This design was run with a modified .lib file in place of the original IHP SG13G2 PDK's. Gate delays, capacitances and power were changed (see the excerpt below), so these are not the results of the original IHP SG13G2. The PDK's .lef, .gds and wire RC files are unchanged.

## config.mk

```make
export PLATFORM = ihp-sg13g2
export DESIGN_NAME = uart_tx_fifo_param
export DESIGN_NICKNAME = d
export VERILOG_FILES = /design/src/rtl/uart_tx_fifo_param.sv
export SDC_FILE = /design/constraint.sdc
export NUM_CORES = 1
export LEC_CHECK = 0
export ABC_AREA = 1
export BUFFER_PORTS_ARGS = -buffer_cell sg13g2_buf_1
export CORE_ASPECT_RATIO = 0.7
export CORE_UTILIZATION = 59
export DETAILED_ROUTE_END_ITERATION = 10
export LIB_FILES = /design/modified/sg13g2_stdcell_typ_1p20V_25C.lib
export PLACE_DENSITY_LB_ADDON = 0.15
export SLEW_MARGIN = 25
export SYNTH_ARGS = -nofsm -noshare
export SYNTH_HDL_FRONTEND = slang
export SYNTH_SLANG_ARGS = --single-unit
```

## constraint.sdc

```tcl
create_clock -name clk -period 2.8 [get_ports clk]
set_input_delay 0.42 -clock clk [delete_from_list [all_inputs] [get_ports clk]]
set_output_delay 0.42 -clock clk [all_outputs]
set_load 0.01 [all_outputs]
```

## src/rtl/uart_tx_fifo_param.sv

```systemverilog
// uart_tx_fifo_param: 16550-class UART transmitter.
//   - divisor-driven baud tick generator (OVERSAMPLE ticks per bit time)
//   - TX FIFO (FIFO_DEPTH entries, or a 1-entry holding register when fifo_en=0)
//   - frame FSM: start, 5..8-style data bits LSB first, optional parity, 1/1.5/2 stop, break
// Optional feature macro: UART_TX_CTS_EN adds an active-low cts_n input that
// gates the start of new frames.
module uart_tx_fifo_param #(
  parameter int DATA_W     = 8,
  parameter int FIFO_DEPTH = 16,
  parameter int DIV_W      = 16,
  parameter int OVERSAMPLE = 16
) (
  input  logic                          clk,
  input  logic                          rst_n,
  input  logic [DIV_W-1:0]              divisor,
  input  logic [1:0]                    wls,
  input  logic                          stb,
  input  logic                          pen,
  input  logic                          eps,
  input  logic                          sp,
  input  logic                          bc,
  input  logic                          fifo_en,
  input  logic                          fifo_clr,
  input  logic                          wr,
  input  logic [DATA_W-1:0]             din,
  input  logic                          overrun_clr,
`ifdef UART_TX_CTS_EN
  input  logic                          cts_n,
`endif
  output logic                          tx,
  output logic                          baud_pulse,
  output logic                          thre,
  output logic                          temt,
  output logic [$clog2(FIFO_DEPTH):0]   fifo_level,
  output logic                          overrun
);

  localparam int AW = $clog2(FIFO_DEPTH);
  localparam int LW = AW + 1;
  localparam int BW = $clog2(DATA_W + 1);
  localparam int TW = $clog2(2 * OVERSAMPLE + 1);

  typedef enum logic [2:0] {IDLE, START, DATA, PARITY, STOP} state_t;

  // ---------------------------------------------------------------- baud tick
  logic [DIV_W-1:0] baud_cnt_reg;
  logic             baud_pulse_reg;

  // Down-counter: reload divisor-1 and tick on terminal count; divisor=0 parks it
  always_ff @(posedge clk or negedge rst_n) begin
    if (!rst_n) begin
      baud_cnt_reg   <= '0;
      baud_pulse_reg <= 1'b0;
    end else if (divisor == '0) begin
      baud_cnt_reg   <= '0;
      baud_pulse_reg <= 1'b0;
    end else if (baud_cnt_reg == '0) begin
      baud_cnt_reg   <= divisor - DIV_W'(1);
      baud_pulse_reg <= 1'b1;
    end else begin
      baud_cnt_reg   <= baud_cnt_reg - DIV_W'(1);
      baud_pulse_reg <= 1'b0;
    end
  end

  // ---------------------------------------------------------------- CTS gating
  logic cts_ok;
`ifdef UART_TX_CTS_EN
  logic [1:0] cts_sync_reg;

  // Two-flop synchroniser; resets to "not clear to send"
  always_ff @(posedge clk or negedge rst_n) begin
    if (!rst_n) cts_sync_reg <= 2'b11;
    else        cts_sync_reg <= {cts_sync_reg[0], cts_n};
  end
  assign cts_ok = ~cts_sync_reg[1];
`else
  assign cts_ok = 1'b1;
`endif

  // ---------------------------------------------------------------- FIFO
  logic [DATA_W-1:0] mem [FIFO_DEPTH];
  logic [AW-1:0]     wr_ptr_reg, rd_ptr_reg;
  logic [LW-1:0]     level_reg, level_next;
  logic              fifo_en_reg;
  logic              overrun_reg;
  logic              flush, full, push, pop, overflow;

  // A mode change empties the queue just like an explicit clear
  assign flush    = fifo_clr | (fifo_en != fifo_en_reg);
  assign full     = fifo_en ? (level_reg == LW'(FIFO_DEPTH)) : (level_reg != '0);
  assign push     = wr & ~full & ~flush;
  assign overflow = wr & full & ~flush;

  // Storage array, written on push only (no reset so it maps to RAM)
  always_ff @(posedge clk) begin
    if (push) mem[wr_ptr_reg] <= din;
  end

  // Occupancy: clear wins; simultaneous push and pop leave it unchanged
  always_comb begin
    level_next = level_reg;
    if (flush)              level_next = '0;
    else if (push && !pop)  level_next = level_reg + LW'(1);
    else if (!push && pop)  level_next = level_reg - LW'(1);
  end

  // ---------------------------------------------------------------- frame config
  logic [BW-1:0]     cfg_wlen;
  logic [DATA_W-1:0] cfg_mask;
  logic [DATA_W-1:0] load_data;
  logic              load_par;
  logic [TW-1:0]     cfg_stop;

  assign cfg_wlen = BW'(DATA_W - 3) + BW'(wls);

  generate
    for (genvar gi = 0; gi < DATA_W; gi++) begin : g_mask
      assign cfg_mask[gi] = (BW'(gi) < cfg_wlen);
    end
  endgenerate

  // Head of queue, trimmed to the word length so parity only covers sent bits
  assign load_data = mem[rd_ptr_reg] & cfg_mask;
  assign load_par  = sp ? ~eps : (eps ? ^load_data : ~^load_data);
  assign cfg_stop  = !stb ? TW'(OVERSAMPLE)
                   : (wls == 2'd0) ? TW'(OVERSAMPLE + OVERSAMPLE / 2)
                   : TW'(2 * OVERSAMPLE);

  // ---------------------------------------------------------------- FSM
  state_t            state_reg, state_next;
  logic [TW-1:0]     tick_reg, tick_next;
  logic [BW-1:0]     bit_reg, bit_next;
  logic [DATA_W-1:0] shift_reg, shift_next;
  logic              par_reg, par_next;
  logic              pen_reg, pen_next;
  logic [BW-1:0]     wlen_reg, wlen_next;
  logic [TW-1:0]     stop_reg, stop_next;
  logic              start_ok;
  logic              line_bit;
  logic              tx_reg, thre_reg, temt_reg;

  assign start_ok = baud_pulse_reg & (level_reg != '0) & cts_ok & ~flush;

  // Next-state logic: dwell counted in baud ticks, config latched at each pop
  always_comb begin
    state_next = state_reg;
    tick_next  = tick_reg;
    bit_next   = bit_reg;
    shift_next = shift_reg;
    par_next   = par_reg;
    pen_next   = pen_reg;
    wlen_next  = wlen_reg;
    stop_next  = stop_reg;
    pop        = 1'b0;
    case (state_reg)
      IDLE: begin
        if (start_ok) begin
          pop        = 1'b1;
          shift_next = load_data;
          par_next   = load_par;
          pen_next   = pen;
          wlen_next  = cfg_wlen;
          stop_next  = cfg_stop;
          tick_next  = '0;
          state_next = START;
        end
      end
      START: begin
        if (baud_pulse_reg) begin
          if (tick_reg == TW'(OVERSAMPLE - 1)) begin
            tick_next  = '0;
            bit_next   = '0;
            state_next = DATA;
          end else begin
            tick_next = tick_reg + TW'(1);
          end
        end
      end
      DATA: begin
        if (baud_pulse_reg) begin
          if (tick_reg == TW'(OVERSAMPLE - 1)) begin
            tick_next  = '0;
            shift_next = shift_reg >> 1;
            if (bit_reg == wlen_reg - BW'(1)) state_next = pen_reg ? PARITY : STOP;
            else                              bit_next   = bit_reg + BW'(1);
          end else begin
            tick_next = tick_reg + TW'(1);
          end
        end
      end
      PARITY: begin
        if (baud_pulse_reg) begin
          if (tick_reg == TW'(OVERSAMPLE - 1)) begin
            tick_next  = '0;
            state_next = STOP;
          end else begin
            tick_next = tick_reg + TW'(1);
          end
        end
      end
      STOP: begin
        if (baud_pulse_reg) begin
          if (tick_reg == stop_reg - TW'(1)) begin
            tick_next = '0;
            if (start_ok) begin
              pop        = 1'b1;
              shift_next = load_data;
              par_next   = load_par;
              pen_next   = pen;
              wlen_next  = cfg_wlen;
              stop_next  = cfg_stop;
              state_next = START;
            end else begin
              state_next = IDLE;
            end
          end else begin
            tick_next = tick_reg + TW'(1);
          end
        end
      end
      default: state_next = IDLE;
    endcase
  end

  // Line level implied by the current state (break is applied at the register)
  always_comb begin
    line_bit = 1'b1;
    case (state_reg)
      START:   line_bit = 1'b0;
      DATA:    line_bit = shift_reg[0];
      PARITY:  line_bit = par_reg;
      default: line_bit = 1'b1;
    endcase
  end

  // State, queue pointers, sticky overrun and registered outputs
  always_ff @(posedge clk or negedge rst_n) begin
    if (!rst_n) begin
      state_reg   <= IDLE;
      tick_reg    <= '0;
      bit_reg     <= '0;
      shift_reg   <= '0;
      par_reg     <= 1'b0;
      pen_reg     <= 1'b0;
      wlen_reg    <= '0;
      stop_reg    <= '0;
      wr_ptr_reg  <= '0;
      rd_ptr_reg  <= '0;
      level_reg   <= '0;
      fifo_en_reg <= 1'b0;
      overrun_reg <= 1'b0;
      tx_reg      <= 1'b1;
      thre_reg    <= 1'b1;
      temt_reg    <= 1'b1;
    end else begin
      state_reg   <= state_next;
      tick_reg    <= tick_next;
      bit_reg     <= bit_next;
      shift_reg   <= shift_next;
      par_reg     <= par_next;
      pen_reg     <= pen_next;
      wlen_reg    <= wlen_next;
      stop_reg    <= stop_next;
      fifo_en_reg <= fifo_en;
      level_reg   <= level_next;
      if (flush) begin
        wr_ptr_reg <= '0;
        rd_ptr_reg <= '0;
      end else begin
        if (push) wr_ptr_reg <= wr_ptr_reg + AW'(1);
        if (pop)  rd_ptr_reg <= rd_ptr_reg + AW'(1);
      end
      if (overflow)         overrun_reg <= 1'b1;
      else if (overrun_clr) overrun_reg <= 1'b0;
      tx_reg   <= bc ? 1'b0 : line_bit;
      thre_reg <= (level_next == '0);
      temt_reg <= (level_next == '0) && (state_next == IDLE);
    end
  end

  assign tx         = tx_reg;
  assign baud_pulse = baud_pulse_reg;
  assign thre       = thre_reg;
  assign temt       = temt_reg;
  assign fifo_level = level_reg;
  assign overrun    = overrun_reg;

endmodule

```

## ihp-sg13g2_excerpts/config.mk

```make
# From ihp-sg13g2/config.mk (excerpt)
# The design's config.mk overrides what is set with ?=.
export DONT_USE_CELLS += \
sg13g2_lgcp_1 \
sg13g2_sighold \
sg13g2_slgcp_1 \
sg13g2_dfrbp_2
export MIN_ROUTING_LAYER    ?= Metal2
export MAX_ROUTING_LAYER    ?= Metal5
```

## ihp-sg13g2_excerpts/tech.lef

```lef
# From ihp-sg13g2/lef/sg13g2_tech.lef (excerpt)
LAYER Metal1
  TYPE ROUTING ;
  DIRECTION HORIZONTAL ;
  PITCH 0.42 ;
  WIDTH 0.16 ;
END Metal1
LAYER Metal2
  TYPE ROUTING ;
  DIRECTION VERTICAL ;
  PITCH 0.48 ;
  WIDTH 0.20 ;
END Metal2
LAYER Metal3
  TYPE ROUTING ;
  DIRECTION HORIZONTAL ;
  PITCH 0.42 ;
  WIDTH 0.20 ;
END Metal3
LAYER Metal4
  TYPE ROUTING ;
  DIRECTION VERTICAL ;
  PITCH 0.48 ;
  WIDTH 0.20 ;
END Metal4
LAYER Metal5
  TYPE ROUTING ;
  DIRECTION HORIZONTAL ;
  PITCH 0.42 ;
  WIDTH 0.20 ;
END Metal5
# From ihp-sg13g2/lef/sg13g2_stdcell.lef (excerpt)
SITE CoreSite
  CLASS CORE ;
  SIZE 0.48 BY 3.78 ;
END CoreSite
```

## ihp-sg13g2_excerpts/setRC.tcl

```tcl
# From ihp-sg13g2/setRC.tcl (excerpt)
# kohm/um and pF/um, for estimates until the routed wires are extracted.
set_layer_rc -layer Metal2 -resistance 2.53519E-03 -capacitance 1.69121E-04
set_layer_rc -layer Metal3 -resistance 1.54329E-03 -capacitance 1.82832E-04
set_layer_rc -layer Metal4 -resistance 6.31424E-04 -capacitance 1.66454E-04
set_layer_rc -layer Metal5 -resistance 6.84051E-04 -capacitance 8.57431E-05
set_wire_rc -signal -resistance 2.07259E-03 -capacitance 1.73072E-04
set_wire_rc -clock -resistance 2.48603E-03 -capacitance 1.44812E-04
```

## ihp-sg13g2_excerpts/modified/cells.lib

```liberty
/* Modified .lib (not the original IHP SG13G2 values) */
/* Excerpt of the modified library that the flow read. It holds, for a selection of cell families,
   the type with the most total area after synthesis of the first run. Some cells of the worst setup
   path after layout of the first run are included. Delay tables are given for some arcs of that
   path, cut to the rows and columns near its slews and loads. Of an arc's conditions, only those
   that set its delay on the path are kept. Further tables are examples, with their first few index
   points only. Everything else is left out. */
/* /design/modified/sg13g2_stdcell_typ_1p20V_25C.lib (modified) */
library (sg13g2_stdcell_typ_1p20V_25C) {
  delay_model : table_lookup;
  capacitive_load_unit (1,pf);
  leakage_power_unit : "1pW";
  time_unit : "1ns";
  voltage_unit : "1V";
  nom_voltage : 1.2;
  power_lut_template (POWER_7x7ds1) {
    variable_1 : input_transition_time;
    variable_2 : total_output_net_capacitance;
  }
  lu_table_template (TIMING_DELAY_7x7ds1) {
    variable_1 : input_net_transition;
    variable_2 : total_output_net_capacitance;
  }
  power_lut_template (passive_POWER_7x1ds1) {
    variable_1 : input_transition_time;
  }
  cell (sg13g2_a21oi_1) {
    area : 9.072;
    cell_leakage_power : 194.611;
    pin (Y) {
      direction : "output";
      function : "!((A1*A2)+B1)";
      timing () {
        related_pin : "A1";
        timing_sense : negative_unate;
        timing_type : combinational;
        cell_fall (TIMING_DELAY_7x7ds1) {
          index_1 ("0.0186, 0.0966, 0.174");
          index_2 ("0.001, 0.0234");
          values ( \
            "0.0383026, 0.130249", \
            "0.0665736, 0.170998", \
            "0.0842603, 0.206839" \
          );
        }
      }
      internal_power () {
        related_pin : "B1";
        rise_power (POWER_7x7ds1) {
          index_1 ("0.0186, 0.0966, 0.174");
          index_2 ("0.001, 0.0234, 0.039");
          values ( \
            "0.00200635, 0.00240666, 0.00236973", \
            "0.00195317, 0.00218401, 0.00222698", \
            "0.00209094, 0.00211552, 0.00216876" \
          );
        }
      }
    }
    pin (A1) {
      direction : "input";
      capacitance : 0.00256183;
    }
    pin (A2) {
      direction : "input";
      capacitance : 0.00259207;
    }
    pin (B1) {
      direction : "input";
      capacitance : 0.00244655;
    }
  }
  cell (sg13g2_and2_1) {
    area : 9.072;
    cell_leakage_power : 302.742;
    pin (X) {
      direction : "output";
      function : "(A*B)";
      timing () {
        related_pin : "A";
        timing_sense : positive_unate;
        timing_type : combinational;
        cell_rise (TIMING_DELAY_7x7ds1) {
          index_1 ("0.0186, 0.0966, 0.174");
          index_2 ("0.001, 0.0234, 0.039");
          values ( \
            "0.0742532, 0.151292, 0.200239", \
            "0.110306, 0.188434, 0.237297", \
            "0.133964, 0.213018, 0.262134" \
          );
        }
      }
    }
    pin (A) {
      direction : "input";
      capacitance : 0.00241543;
    }
    pin (B) {
      direction : "input";
      capacitance : 0.00240931;
    }
  }
  cell (sg13g2_buf_1) {
    area : 7.2576;
    cell_leakage_power : 188.642;
    pin (X) {
      direction : "output";
      function : "A";
      timing () {
        related_pin : "A";
        timing_sense : positive_unate;
        timing_type : combinational;
        cell_rise (TIMING_DELAY_7x7ds1) {
          index_1 ("0.0966, 0.174, 0.3294");
          index_2 ("0.039, 0.0648, 0.108");
          values ( \
            "0.202519, 0.277925, 0.404275", \
            "0.22506, 0.300593, 0.426775", \
            "0.258495, 0.333687, 0.45972" \
          );
        }
      }
    }
    pin (A) {
      direction : "input";
      capacitance : 0.00228602;
    }
  }
  cell (sg13g2_dfrbpq_1) {
    area : 48.9888;
    cell_leakage_power : 847.457;
    pin (Q) {
      direction : "output";
      function : "IQ";
      timing () {
        related_pin : "CLK";
        timing_sense : non_unate;
        timing_type : rising_edge;
        cell_rise (TIMING_DELAY_7x7ds1) {
          index_1 ("0.0186, 0.0966, 0.174");
          index_2 ("0.039, 0.0648, 0.108");
          values ( \
            "0.193357, 0.245822, 0.333087", \
            "0.221288, 0.273492, 0.360815", \
            "0.23993, 0.292126, 0.379422" \
          );
        }
      }
    }
    pin (CLK) {
      direction : "input";
      capacitance : 0.0025758;
      internal_power () {
        rise_power (passive_POWER_7x1ds1) {
          index_1 ("0.0186, 0.0966, 0.174");
          values ( \
            "0.0100526, 0.00970106, 0.00972508" \
          );
        }
      }
    }
    pin (D) {
      direction : "input";
      capacitance : 0.00132025;
    }
    pin (RESET_B) {
      direction : "input";
      capacitance : 0.00473059;
    }
    ff (IQ,IQN) {
      clear : "RESET_B'";
      clocked_on : "CLK";
      next_state : "D";
    }
  }
  cell (sg13g2_inv_1) {
    area : 5.4432;
    cell_leakage_power : 105.845;
    pin (Y) {
      direction : "output";
      function : "!(A)";
      timing () {
        related_pin : "A";
        timing_sense : negative_unate;
        timing_type : combinational;
        cell_fall (TIMING_DELAY_7x7ds1) {
          index_1 ("0.0186, 0.0966, 0.174");
          index_2 ("0.0234, 0.039, 0.0648");
          values ( \
            "0.0447319, 0.066097, 0.101386", \
            "0.073067, 0.0963988, 0.132469", \
            "0.0941749, 0.121627, 0.161112" \
          );
        }
      }
    }
    pin (A) {
      direction : "input";
      capacitance : 0.00344094;
    }
  }
  cell (sg13g2_mux2_1) {
    area : 18.144;
    cell_leakage_power : 305.46;
    pin (X) {
      direction : "output";
      function : "(!S*A0)+(S*A1)";
      timing () {
        related_pin : "A0";
        timing_sense : positive_unate;
        timing_type : combinational;
        cell_rise (TIMING_DELAY_7x7ds1) {
          index_1 ("0.0186, 0.0966");
          index_2 ("0.001, 0.0234");
          values ( \
            "0.0645429, 0.122237", \
            "0.0935559, 0.151521" \
          );
        }
      }
    }
    pin (A0) {
      direction : "input";
      capacitance : 0.00316983;
    }
    pin (A1) {
      direction : "input";
      capacitance : 0.00328846;
    }
    pin (S) {
      direction : "input";
      capacitance : 0.00575735;
    }
  }
  cell (sg13g2_nand2_1) {
    area : 7.2576;
    cell_leakage_power : 177.115;
    pin (Y) {
      direction : "output";
      function : "!(A*B)";
    }
    pin (A) {
      direction : "input";
      capacitance : 0.00305909;
    }
    pin (B) {
      direction : "input";
      capacitance : 0.00315681;
    }
  }
  cell (sg13g2_nand3_1) {
    area : 9.072;
    pin (Y) {
      direction : "output";
      function : "!(A*B*C)";
      timing () {
        related_pin : "A";
        timing_sense : negative_unate;
        timing_type : combinational;
        cell_rise (TIMING_DELAY_7x7ds1) {
          index_1 ("0.0966, 0.174");
          index_2 ("0.001, 0.0234");
          values ( \
            "0.0571813, 0.153547", \
            "0.0708093, 0.193167" \
          );
        }
      }
    }
    pin (A) {
      direction : "input";
      capacitance : 0.00305256;
    }
    pin (B) {
      direction : "input";
      capacitance : 0.00319006;
    }
    pin (C) {
      direction : "input";
      capacitance : 0.00315792;
    }
  }
  cell (sg13g2_nor2_1) {
    area : 7.2576;
    cell_leakage_power : 158.384;
    pin (Y) {
      direction : "output";
      function : "!(A+B)";
      internal_power () {
        related_pin : "B";
        rise_power (POWER_7x7ds1) {
          index_1 ("0.0186, 0.0966");
          index_2 ("0.001, 0.0234, 0.039");
          values ( \
            "0.00173909, 0.00206437, 0.00206633", \
            "0.00167415, 0.00186717, 0.00189482" \
          );
        }
      }
    }
    pin (A) {
      direction : "input";
      capacitance : 0.00273661;
    }
    pin (B) {
      direction : "input";
      capacitance : 0.00262715;
    }
  }
  cell (sg13g2_nor2b_1) {
    area : 9.072;
    pin (Y) {
      direction : "output";
      function : "!(A+!B_N)";
      timing () {
        related_pin : "A";
        timing_sense : negative_unate;
        timing_type : combinational;
        cell_rise (TIMING_DELAY_7x7ds1) {
          index_1 ("0.0186, 0.0966");
          index_2 ("0.001, 0.0234");
          values ( \
            "0.0342623, 0.163045", \
            "0.0565065, 0.197259" \
          );
        }
      }
    }
    pin (A) {
      direction : "input";
      capacitance : 0.00263113;
    }
    pin (B_N) {
      direction : "input";
      capacitance : 0.00203934;
    }
  }
  cell (sg13g2_o21ai_1) {
    area : 9.072;
    cell_leakage_power : 158.3;
    pin (Y) {
      direction : "output";
      function : "!((A1+A2)*B1)";
      timing () {
        related_pin : "A1";
        timing_sense : negative_unate;
        timing_type : combinational;
        cell_fall (TIMING_DELAY_7x7ds1) {
          index_1 ("0.0186, 0.0966");
          index_2 ("0.001, 0.0234");
          values ( \
            "0.044489, 0.135729", \
            "0.0702837, 0.169493" \
          );
        }
      }
    }
    pin (A1) {
      direction : "input";
      capacitance : 0.00293325;
    }
    pin (A2) {
      direction : "input";
      capacitance : 0.00290632;
    }
    pin (B1) {
      direction : "input";
      capacitance : 0.00279238;
    }
  }
  cell (sg13g2_tiehi) {
    area : 7.2576;
    cell_leakage_power : 100.454;
    pin (L_HI) {
      direction : "output";
      function : "1";
    }
  }
  cell (sg13g2_xnor2_1) {
    area : 14.5152;
    cell_leakage_power : 420.697;
    pin (Y) {
      direction : "output";
      function : "!(A^B)";
      timing () {
        related_pin : "A";
        timing_sense : positive_unate;
        timing_type : combinational;
        when : "B";
        cell_rise (TIMING_DELAY_7x7ds1) {
          index_1 ("0.0186, 0.0966");
          index_2 ("0.001, 0.0234");
          values ( \
            "0.0597983, 0.11554", \
            "0.0852062, 0.141756" \
          );
        }
      }
    }
    pin (A) {
      direction : "input";
      capacitance : 0.00550935;
    }
    pin (B) {
      direction : "input";
      capacitance : 0.00498654;
    }
  }
}
```

Results with the modified .lib:
* The excerpt's cells in the synthesized netlist of the first run
Cells by type:
- dfrbpq_1 | count 193, total area 9454.8 um2
- a21oi_1 | count 187, total area 1696.5 um2
- nor2_1 | count 165, total area 1197.5 um2
- mux2_1 | count 57, total area 1034.2 um2
- inv_1 | count 176, total area 958.0 um2
- o21ai_1 | count 72, total area 653.2 um2
- buf_1 | count 52, total area 377.4 um2
- xnor2_1 | count 21, total area 304.8 um2
- nand2_1 | count 36, total area 261.3 um2
- nor2b_1 | count 24, total area 217.7 um2
- nand3_1 | count 13, total area 117.9 um2
- and2_1 | count 3, total area 27.2 um2
- tiehi | count 1, total area 7.3 um2
- types not in the excerpt (18) | count 107, total area 1273.3 um2
- total | count 1107, total area 17581.1 um2

* Worst setup path after layout of the first run, arc by arc
With extracted wires. A load is pins plus wire; the timer also models wire resistance, so a delay can differ from the table's value at that load.
Launch: path kind flip-flop to flip-flop, clock arrival at the launching flip-flop 0.3921 ns
Arc by arc:
- dfrbpq_1 | arc CLK->Q, edges rise->rise, input wire delay 0.0000 ns, input transition 0.0299 ns, output load 0.0462 pF, cell delay 0.2116 ns
- inv_1 | arc A->Y, edges rise->fall, input wire delay 0.0012 ns, input transition 0.1402 ns, output load 0.0381 pF, cell delay 0.1087 ns
- nor2_1 | arc B->Y, edges fall->rise, input wire delay 0.0002 ns, input transition 0.0867 ns, output load 0.0342 pF, cell delay 0.2526 ns
- buf_1 | arc A->X, edges rise->rise, input wire delay 0.0008 ns, input transition 0.2825 ns, output load 0.0781 pF, cell delay 0.3614 ns
- a22oi_1 | arc A1->Y, edges rise->fall, input wire delay 0.0010 ns, input transition 0.3374 ns, output load 0.0062 pF, cell delay 0.1573 ns
- nand3_1 | arc A->Y, edges fall->rise, input wire delay 0.0001 ns, input transition 0.1096 ns, output load 0.0073 pF, cell delay 0.0878 ns
- nand3_1 | arc A->Y, edges rise->fall, input wire delay 0.0001 ns, input transition 0.0680 ns, output load 0.0186 pF, cell delay 0.2004 ns
- o21ai_1 | arc B1->Y, edges fall->rise, input wire delay 0.0005 ns, input transition 0.2075 ns, output load 0.0105 pF, cell delay 0.1167 ns
- xor2_1 | arc B->X, edges rise->rise, input wire delay 0.0001 ns, input transition 0.1333 ns, output load 0.0085 pF, cell delay 0.1310 ns
- xnor2_1 | arc A->Y, edges rise->rise, input wire delay 0.0001 ns, input transition 0.0809 ns, output load 0.0080 pF, cell delay 0.0978 ns
- o21ai_1 | arc A1->Y, edges rise->fall, input wire delay 0.0000 ns, input transition 0.0826 ns, output load 0.0042 pF, cell delay 0.0796 ns
- nor2b_1 | arc A->Y, edges fall->rise, input wire delay 0.0000 ns, input transition 0.0477 ns, output load 0.0075 pF, cell delay 0.0814 ns
- xor2_1 | arc B->X, edges rise->rise, input wire delay 0.0001 ns, input transition 0.0796 ns, output load 0.0037 pF, cell delay 0.0944 ns
- a21oi_1 | arc A1->Y, edges rise->fall, input wire delay 0.0000 ns, input transition 0.0491 ns, output load 0.0022 pF, cell delay 0.0544 ns
At the end point: data arrival time 2.4315 ns, data required time 3.1068 ns, path slack 0.6753 ns

Results with the modified .lib:
==> results_dict.tcl, run 1 <==
set metrics [dict create \
    peakVddDrop_mv 9.498 \
    p_leak_uw 1.097 \
    remaining_drc_errors 0 \
    placed_cell_area_sq_um 18910 \
    rr_startpoint "rd_ptr_reg[0]" \
    path_max_fanout 8 \
    io_buffer_count 46 \
    ys_ff_latch 193 \
    min_to "fifo_en_reg" \
    gp_congestion 0.4683 \
    critPathKind "reg -> reg" \
    fin_crit_sh_pct 75.88 \
    clk_pin_slew_ns 0.03 \
    cts_tree "done" \
    hold_start "fifo_en" \
    drt-initial-drc-count 431 \
    hold_viol 0 \
    finalCriticalPeriod_ns 2.125 \
    syn_avg_cell_area_sq_um 15.88 \
    fanout_violations 1 \
    nets 1383 \
    r2r-end "par_reg" \
    wl_per_cell_um 24.78 \
    nFillCells 1360 \
    num_rows 37 \
    clock_latency_ns 0.40 \
    rrSetupSlack_ns 0.68 \
    dr_total_vias 7658 \
    clock-root-buffer "buf_8" \
    hold_path_depth 1 \
    antenna_found_initial 0 \
    synth_area_sq_um 17580 \
    numCtsBuffers 49 \
    syn2layout_area_growth_pct 16.14 \
    largest_reg_flops 128 \
    grt_use_total_pct 10.45 \
    die_y_um 179.4 \
    post-place-ws_ns 0.5348 \
    post_synth_num_cell_types 31 \
    final.setup_skew_ns 0.007281 \
    cp-start-kind "register" \
    post-dp-hpwl_mm 25.06 \
    routed_via_density 5.694 \
    wl_mm 33.33 \
    synthFlopType "dfrbpq_1" \
    synth_cells 1107 \
    grt.overflow.total 0 \
    start_util_pct 61.05 \
    firstDrtPassIters 4 \
    required_ns 3.11 \
    rsz0062_at_grt "false" \
    cts_buffer_depth 3 \
    cts_resized 0 \
    slew_violations 0 \
    cts_setup_buffers 0 \
    antenna_cells 0 \
    htreeDepth 5 \
    ys_seq_area_share_pct 53.78 \
    outcome "finished with violations" \
    drtAntennaViolNets 0 \
    tightest_slew_ns 0.4008 \
    grt_max_degree 17 \
    maxSlewHeadroom_pct 84.02 \
    dieArea_sq_um 43300 \
    maxCapViolCount 0 \
    drive_above_1_share_pct 5.948 \
    coreArea_sq_um 28800 \
    die-width_um 241.3 \
    yosys_warnings 1 \
    fin_area_sq_um 20420 \
    violations "fanout limit" \
    cts_sinks 193 \
    worst_setup_path_end_kind "register" \
    timing.final.ws_setup_ns 0.6753 \
    io_pins 47 \
    min_path_type "in -> reg" \
    fmax_mhz 470.7 \
    grt_pass1_vias 8042 \
    finalSetupViolCount 0 \
    worstPathArrival_ns 2.43 \
    taps 0 \
    worstRegToRegCells 13 \
    setup_tns_ns 0 \
    hold_buffers 0 \
    grt_pass1_wl_mm 52.38 \
    p_per_area_nw_per_um2 365.4 \
]
report_power, final:
group,switching [uW],total [uW],internal (uW)
registers,60.9,3570,3510
clock network,827,3380,2550
logic,297,507,210
layout make-up:
cell class	count	area (sq um)	share of cell area (%)
Inverter	176	958.0	4.692
Multi-Input combinational cell	677	6677	32.70
Sequential cell	193	9455	46.30
Tie cell	128	929.0	4.549
Clock buffer	50	1513	7.411
Timing Repair Buffer	121	887.2	4.345
cell usage after synthesis (6+ instances only):
| master | instances | area [sq um] |
|---|---|---|
| inv_1 | 176 | 958.0 |
| buf_1 | 52 | 377.4 |
| a21oi_1 | 187 | 1696 |
| nor2b_1 | 24 | 217.7 |
| o21ai_1 | 72 | 653.2 |
| a22oi_1 | 12 | 130.2 |
| nand2_1 | 36 | 261.3 |
| nor2_2 | 11 | 119.8 |
| nor3_1 | 17 | 154.2 |
| nand2_2 | 6 | 65.32 |
| dfrbpq_1 | 193 | 9455 |
| nor2_1 | 165 | 1198 |
| a21o_1 | 8 | 101.6 |
| xnor2_1 | 21 | 304.8 |
| mux2_1 | 57 | 1034 |
| nor4_1 | 10 | 108.9 |
| nand3_1 | 13 | 117.9 |
| xor2_1 | 9 | 130.6 |
per-layer routing:
layer   GRT usage (%)  wire length (um)  up-vias
Metal3          18.82             16400      102
Metal1              -                 -     4100
Metal2          23.42             16390     3452
Metal4              0               540        4
Metal5              0                 8        -
critical path, cell delays in order (launching register included):
cell	delay, ns
dfrbpq_1	0.21
inv_1	0.11
nor2_1	0.25
buf_1	0.36
a22oi_1	0.16
nand3_1	0.09
nand3_1	0.20
o21ai_1	0.12
xor2_1	0.13
xnor2_1	0.10
o21ai_1	0.08
nor2b_1	0.08
xor2_1	0.09
a21oi_1	0.05
worst max path at each step:
stage                     cells past startpoint             from          endpoint  slack, ns
after global routing                         14  baud_cnt_reg[4]  baud_cnt_reg[14]       0.50
after floorplan                              16          fifo_en              temt       1.09
final                                        13    rd_ptr_reg[0]           par_reg       0.68
after detailed placement                     15          fifo_en        mem[15][7]       0.53
after global placement                       13          fifo_en         mem[8][1]       0.68
after CTS                                    14  baud_cnt_reg[4]  baud_cnt_reg[14]       0.68
kinds of logic after synthesis:
group	Yosys count	synth area share (%)
simple gates	306	14.52
flops	193	53.78
xor+xnor	30	2.477
mux	57	5.883
compound gates	284	15.10
buf+inv	236	8.205
other cells	1	0.04128
cell usage in the layout (no fill, tap or decap), drive strengths merged:
cell type,instances
a21oi,187
nand3b,2
tiehi,128
dfrbpq,193
a21o,8
nand3,13
nand2,42
o21ai,72
nand4,5
and3,1
xnor2,21
nor4,14
inv,176
and2,3
a22oi,12
nor2,176
nand2b,5
a221oi,5
mux2,57
buf,171
xor2,9
nor2b,26
nor3,19
per-stage QoR:
stage | cells | hold slack [ns] | total power (uW) | utilization (%)
2_1_floorplan | 1234 | 0.1965 | 3965 | -
3_3_place_gp | 1295 | 0.2038 | 4079 | 65.65
3_5_place_dp | 1295 | 0.2072 | 4097 | 65.65
4_1_cts | 1345 | 0.1092 | 7467 | 70.90
5_1_grt | 1345 | 0.1009 | 7668 | 70.90
6_report | 1345 | 0.1321 | 7462 | 70.90
Power figures use the tool's default switching activity.
==> inputs of run 2 (changes only) <==
--- a/config.mk
+++ b/config.mk
@@ -5,7 +5,7 @@
 export SDC_FILE = /design/constraint.sdc
 export NUM_CORES = 1
 export LEC_CHECK = 0
-export ABC_AREA = 1
+export ABC_AREA = 0
 export BUFFER_PORTS_ARGS = -buffer_cell sg13g2_buf_1
 export CORE_ASPECT_RATIO = 0.7
 export CORE_UTILIZATION = 59
==> constraint.sdc (replaced) <==
create_clock -name clk -period 2.1 [get_ports clk]
set_input_delay 0.315 -clock clk [delete_from_list [all_inputs] [get_ports clk]]
set_output_delay 0.315 -clock clk [all_outputs]
set_load 0.01 [all_outputs]
Results with the modified .lib:
==> run 2 against run 1 <==
The run still ends with fanout limit unresolved. Register-to-register slack worse by 0.37 ns. Count of clock-buffer cells in the layout unchanged. Non-clock buffer count is 7 higher. Utilization decreased by 1.5 points. Critical path type is now in -> reg.
==> results_dict.tcl, run 2 <==
set metrics [dict create \
    syn_avg_cell_area_sq_um 20.43 \
    required_ns 2.40 \
    internal_power_uw 8516 \
    io_pins 47 \
    final.setup_skew_ns 0.006348 \
    fanout_violations 1 \
    critPathKind "in -> reg" \
    die_y_um 181.8 \
    cp-start-kind "input pin" \
    cts_tree "done" \
    wl_mm 30.50 \
    remaining_drc_errors 0 \
    maxCapViolCount 0 \
    post-place-ws_ns 0.2296 \
    ys_top_cells_by_area "dfrbpq_1, mux2_1, mux4_1, o21ai_1, nor2_1" \
    min_path_type "in -> reg" \
    antenna_found_initial 0 \
    num_rows 38 \
    synthFlopType "dfrbpq_1" \
    start_util_pct 60.41 \
    post-dp-hpwl_mm 22.71 \
    clk_pin_slew_ns 0.03 \
    finalCriticalPeriod_ns 1.887 \
    cts_setup_buffers 0 \
    drtAntennaViolNets 0 \
    synth_cells 889 \
    routed_via_density 6.091 \
    dr_total_vias 6804 \
    synth_top_area_cell "dfrbpq_1" \
    fin_crit_sh_pct 89.87 \
    grt_pass1_vias 7372 \
    largest_reg_flops 128 \
    synthMostInstantiatedCell "dfrbpq_1" \
    htreeDepth 5 \
    outcome "finished with violations" \
    taps 0 \
    final_common_cell "dfrbpq_1" \
    nFillCells 1354 \
    nets 1155 \
    grt.overflow.total 0 \
    finalSetupViolCount 0 \
    worstPathArrival_ns 2.19 \
    antenna_cells 0 \
    clock_latency_ns 0.40 \
    whs_ns 0.04735 \
    ys_ff_latch 193 \
    post_synth_num_cell_types 41 \
    synth_area_sq_um 18160 \
    coreArea_sq_um 30060 \
    final_core_util_pct 69.36 \
    yosysTopAreaCellShare_pct 52.07 \
    clock-root-buffer "buf_8" \
    grt_max_degree 17 \
    p_leak_uw 1.197 \
    path_max_fanout 6 \
    worst_setup_path_end_kind "register" \
    grt_use_total_pct 9.245 \
    switching_share_pct 15.45 \
    drt-initial-drc-count 312 \
    timing.final.ws_setup_ns 0.2128 \
    grt_pass1_wl_mm 47.94 \
    numCtsBuffers 49 \
    fmax_mhz 529.9 \
    power.share.clock_pct 44.7 \
    p_seq_share_pct 48.8 \
    cts_buffer_depth 3 \
    layout_common_cells "dfrbpq_1, mux2_1, tiehi" \
    ys_seq_area_share_pct 52.07 \
    violations "fanout limit" \
    p_sw_uw 1556 \
    dieArea_sq_um 44480 \
    cts_sinks 193 \
    synth_common_cells "dfrbpq_1, mux2_1, nor2_1" \
    maxSlewHeadroom_pct 84.94 \
    setup_tns_ns 0 \
    gp_congestion 0.4616 \
    tightest_slew_ns 0.3776 \
    wl_per_cell_um 27.30 \
    p_comb_share_pct 6.5 \
    peakVddDrop_mv 7.361 \
    hold_viol 0 \
    p_per_area_nw_per_um2 483.2 \
    die-width_um 244.7 \
    rsz0062_at_grt "false" \
    slew_violations 0 \
    syn2layout_area_growth_pct 14.82 \
    firstDrtPassIters 5 \
    io_buffer_count 46 \
    yosys_warnings 1 \
    drive_above_1_share_pct 7.789 \
]
run 2: cell type report:
type	instances	area (sq um)	area share, %
Clock buffer	50	1513	7.258
Inverter	38	208.7	1.001
Multi-Input combinational cell	580	7735	37.10
Sequential cell	193	9455	45.35
Tie cell	128	929.0	4.456
Timing Repair Buffer	128	1009	4.839
run 2: worst paths after layout:
path / from / endpoint / slack [ns] / cells after the start
min in group asynchronous: rst_n / fifo_level[4] / 0.20 / 1
hold reg to reg: mem[9][3] / mem[9][3] / 0.22 / 2
setup / recovery: fifo_en / temt / 0.21 / 10
max in group asynchronous: rst_n / bit_reg[0] / 1.38 / 3
setup reg to reg: rd_ptr_reg[2] / par_reg / 0.31 / 11
hold / removal: bc / tx / 0.05 / 3
run 2: logic make-up (layout without fill, tap and decap cells):
logic type	after synthesis	count (layout)	synth area share [%]
buffers and inverters	115	216	5.296
other	1	128	0.03997
AND/OR/NAND/NOR	247	247	12.60
AO/OA/AOI/OAI	120	120	6.733
XOR/XNOR	28	28	2.238
multiplexers	185	185	21.02
flip-flops	193	193	52.07
run 2: power groups by stage:
stage,Clock (uW),Sequential (uW),Combinational [uW]
3_3_place_gp,0,4950,634
2_1_floorplan,0,4920,505
4_1_cts,4530,4920,650
5_1_grt,4690,4940,730
6_report,4500,4920,655
3_5_place_dp,0,4960,645
run 2: what timing repair did:
action / 4_1_cts / 5_1_grt
resized for setup: 0 / 0
hold buffers: 0 / 1
endpoints found under the setup margin: 0 / 0
hold endpoints to repair: 0 / 1
run 2: layer usage:
metal   routed length [um]  GRT usage [%]  vias to the layer above
Metal2               15050          19.93                     3106
Metal1                   -              -                     3627
Metal4                 262              0                        0
Metal3               15180          17.19                       71
Metal5                   0              0                        -
run 2: critical path, stage by stage:
cell and delay (ns):
dlygate4sd3_1 0.38, buf_1 0.10, xnor2_1 0.10, nor2b_2 0.17, nand4_1 0.37, o21ai_1 0.23
a21o_1 0.14, a21oi_1 0.08, nor4_2 0.18, nand3_1 0.12
run 2: through the flow:
| stage | area [sq um] | std cells | total power, uW |
|---|---|---|---|
| after floorplan | 19080 | 1016 | 5424 |
| after global placement | 19320 | 1066 | 5588 |
| after detailed placement | 19320 | 1066 | 5601 |
| after CTS | 20830 | 1116 | 10100 |
| after global routing | 20850 | 1117 | 10360 |
| final | 20850 | 1117 | 10070 |
==> inputs of run 3 (changes only) <==
--- a/config.mk
+++ b/config.mk
@@ -7,8 +7,10 @@
 export LEC_CHECK = 0
 export ABC_AREA = 0
 export BUFFER_PORTS_ARGS = -buffer_cell sg13g2_buf_1
+export CELL_PAD_IN_SITES_DETAIL_PLACEMENT = 1
+export CELL_PAD_IN_SITES_GLOBAL_PLACEMENT = 1
 export CORE_ASPECT_RATIO = 0.7
-export CORE_UTILIZATION = 59
+export CORE_UTILIZATION = 51
 export DETAILED_ROUTE_END_ITERATION = 10
 export LIB_FILES = /design/modified/sg13g2_stdcell_typ_1p20V_25C.lib
 export PLACE_DENSITY_LB_ADDON = 0.15
Results with the modified .lib:
==> run 3 against run 2 <==
The run still ends with fanout limit unresolved. Critical path depth down 1. Register-to-register slack about the same. Hold slack lost 0.014 ns. Die area is 13% higher. Non-clock buffer count up 3. Final cell count is 0.27% higher. Worst setup slack better by 0.089 ns. Sequential share of layout area shrank 0.075 points. Largest cell class unchanged. Largest power group unchanged.
==> results_dict.tcl, run 3 (synthesis gave the netlist of run 2 again) <==
set metrics [dict create \
    layout_common_cells "dfrbpq_1, mux2_1, tiehi" \
    die-width_um 260.5 \
    fanout_violations 1 \
    final_common_cell "dfrbpq_1" \
    start_util_pct 52.05 \
    finalCriticalPeriod_ns 1.798 \
    routed_via_density 6.180 \
    maxCapViolCount 0 \
    p_per_area_nw_per_um2 483.7 \
    p_leak_uw 1.528 \
    cts_tree "done" \
    finalSetupViolCount 0 \
    worstPathArrival_ns 2.10 \
    drt-initial-drc-count 294 \
    dieArea_sq_um 50250 \
    violations "fanout limit" \
    nets 1158 \
    tightest_slew_ns 0.4397 \
    setup_tns_ns 0 \
    hold_buffers 0 \
    hold_viol 0 \
    num_rows 41 \
    post-place-ws_ns 0.2024 \
    antenna_found_initial 0 \
    required_ns 2.40 \
    critPathKind "reg -> reg" \
    timing.final.ws_setup_ns 0.3018 \
    clock_latency_ns 0.39 \
    fmax_mhz 556.1 \
    slew_violations 0 \
    clk_pin_slew_ns 0.03 \
    io_buffer_count 46 \
    path_max_fanout 8 \
    numCtsBuffers 49 \
    grt_use_total_pct 9.282 \
    grt.overflow.total 0 \
    taps 0 \
    antenna_cells 0 \
    cp-start-kind "register" \
    nFillCells 2103 \
    cts_buffer_depth 3 \
    cts_sinks 193 \
    outcome "finished with violations" \
    grt_max_degree 17 \
    cts_resized 0 \
    htreeDepth 5 \
    wl_per_cell_um 30.87 \
    io_pins 47 \
    dr_total_vias 6922 \
    remaining_drc_errors 0 \
    firstDrtPassIters 4 \
    post-dp-hpwl_mm 25.71 \
    rsz0062_at_grt "false" \
    clock-root-buffer "buf_8" \
    grt_pass1_vias 7819 \
    min_path_type "in -> reg" \
    syn2layout_area_growth_pct 15.01 \
    worst_setup_path_end_kind "register" \
    die_y_um 192.9 \
    largest_reg_flops 128 \
    peakVddDrop_mv 6.277 \
    drtAntennaViolNets 0 \
    cts_setup_buffers 0 \
    coreArea_sq_um 34890 \
    gp_congestion 0.4594 \
    maxSlewHeadroom_pct 82.46 \
    wl_mm 34.58 \
    fin_crit_sh_pct 85.63 \
    final.setup_skew_ns 0.007387 \
    grt_pass1_wl_mm 54.24 \
    drive_above_1_share_pct 8.125 \
]
[run 3: area by class of cell]
cell class                      instances  area (sq um)  share of cell area, %
Tie cell                              128         929.0                  4.448
Inverter                               38         208.7                 0.9991
Clock buffer                           50          1513                  7.246
Multi-Input combinational cell        580          7735                  37.04
Sequential cell                       193          9455                  45.27
Timing Repair Buffer                  131          1043                  4.996
[run 3: metal layers]
| metal | wire length [um] | track usage (%) | vias up |
|---|---|---|---|
| Metal5 | 65 | 0 | - |
| Metal4 | 284 | 0 | 3 |
| Metal3 | 17010 | 16.59 | 57 |
| Metal2 | 17220 | 20.99 | 3227 |
| Metal1 | - | - | 3635 |
[run 3: final timing paths]
| check | startpoint | endpoint | slack [ns] | depth (start not counted) |
|---|---|---|---|---|
| min in group asynchronous | rst_n | baud_cnt_reg[13] | 0.15 | 1 |
| worst max-delay path | tick_reg[0] | shift_reg[4] | 0.30 | 9 |
| worst max register to register | tick_reg[0] | shift_reg[4] | 0.30 | 9 |
| worst min-delay path | fifo_en | fifo_en_reg | 0.03 | 1 |
| worst min register to register | mem[13][3] | mem[13][3] | 0.23 | 2 |
| max in group asynchronous | rst_n | bit_reg[2] | 1.38 | 3 |
[run 3: where the power goes]
part | internal [uW] | switching, uW
combinational | 311 | 372
sequential | 4800 | 115
clock | 3400 | 1100
total | 8520 | 1580
[run 3: per-stage QoR]
stage	total power [uW]	area [sq um]	hold WS [ns]	cells	util [%]
after floorplan	5424	19080	0.2072	1016	-
after global placement	5593	19370	0.2199	1070	55.52
after detailed placement	5622	19370	0.2188	1070	55.52
after CTS	10140	20880	0.01036	1120	59.86
after global routing	10380	20880	0.006463	1120	59.86
final	10100	20880	0.03289	1120	59.86
[run 3: worst max-delay path, stage by stage, from the launching register on]
cell and delay [ns]:
dfrbpq_1 0.17, and3_1 0.25, nand2_1 0.19, nor3_1 0.23, nand2_2 0.21, o21ai_1 0.15, nand2_2 0.22, buf_1 0.18
nand2_1 0.07, o21ai_1 0.05
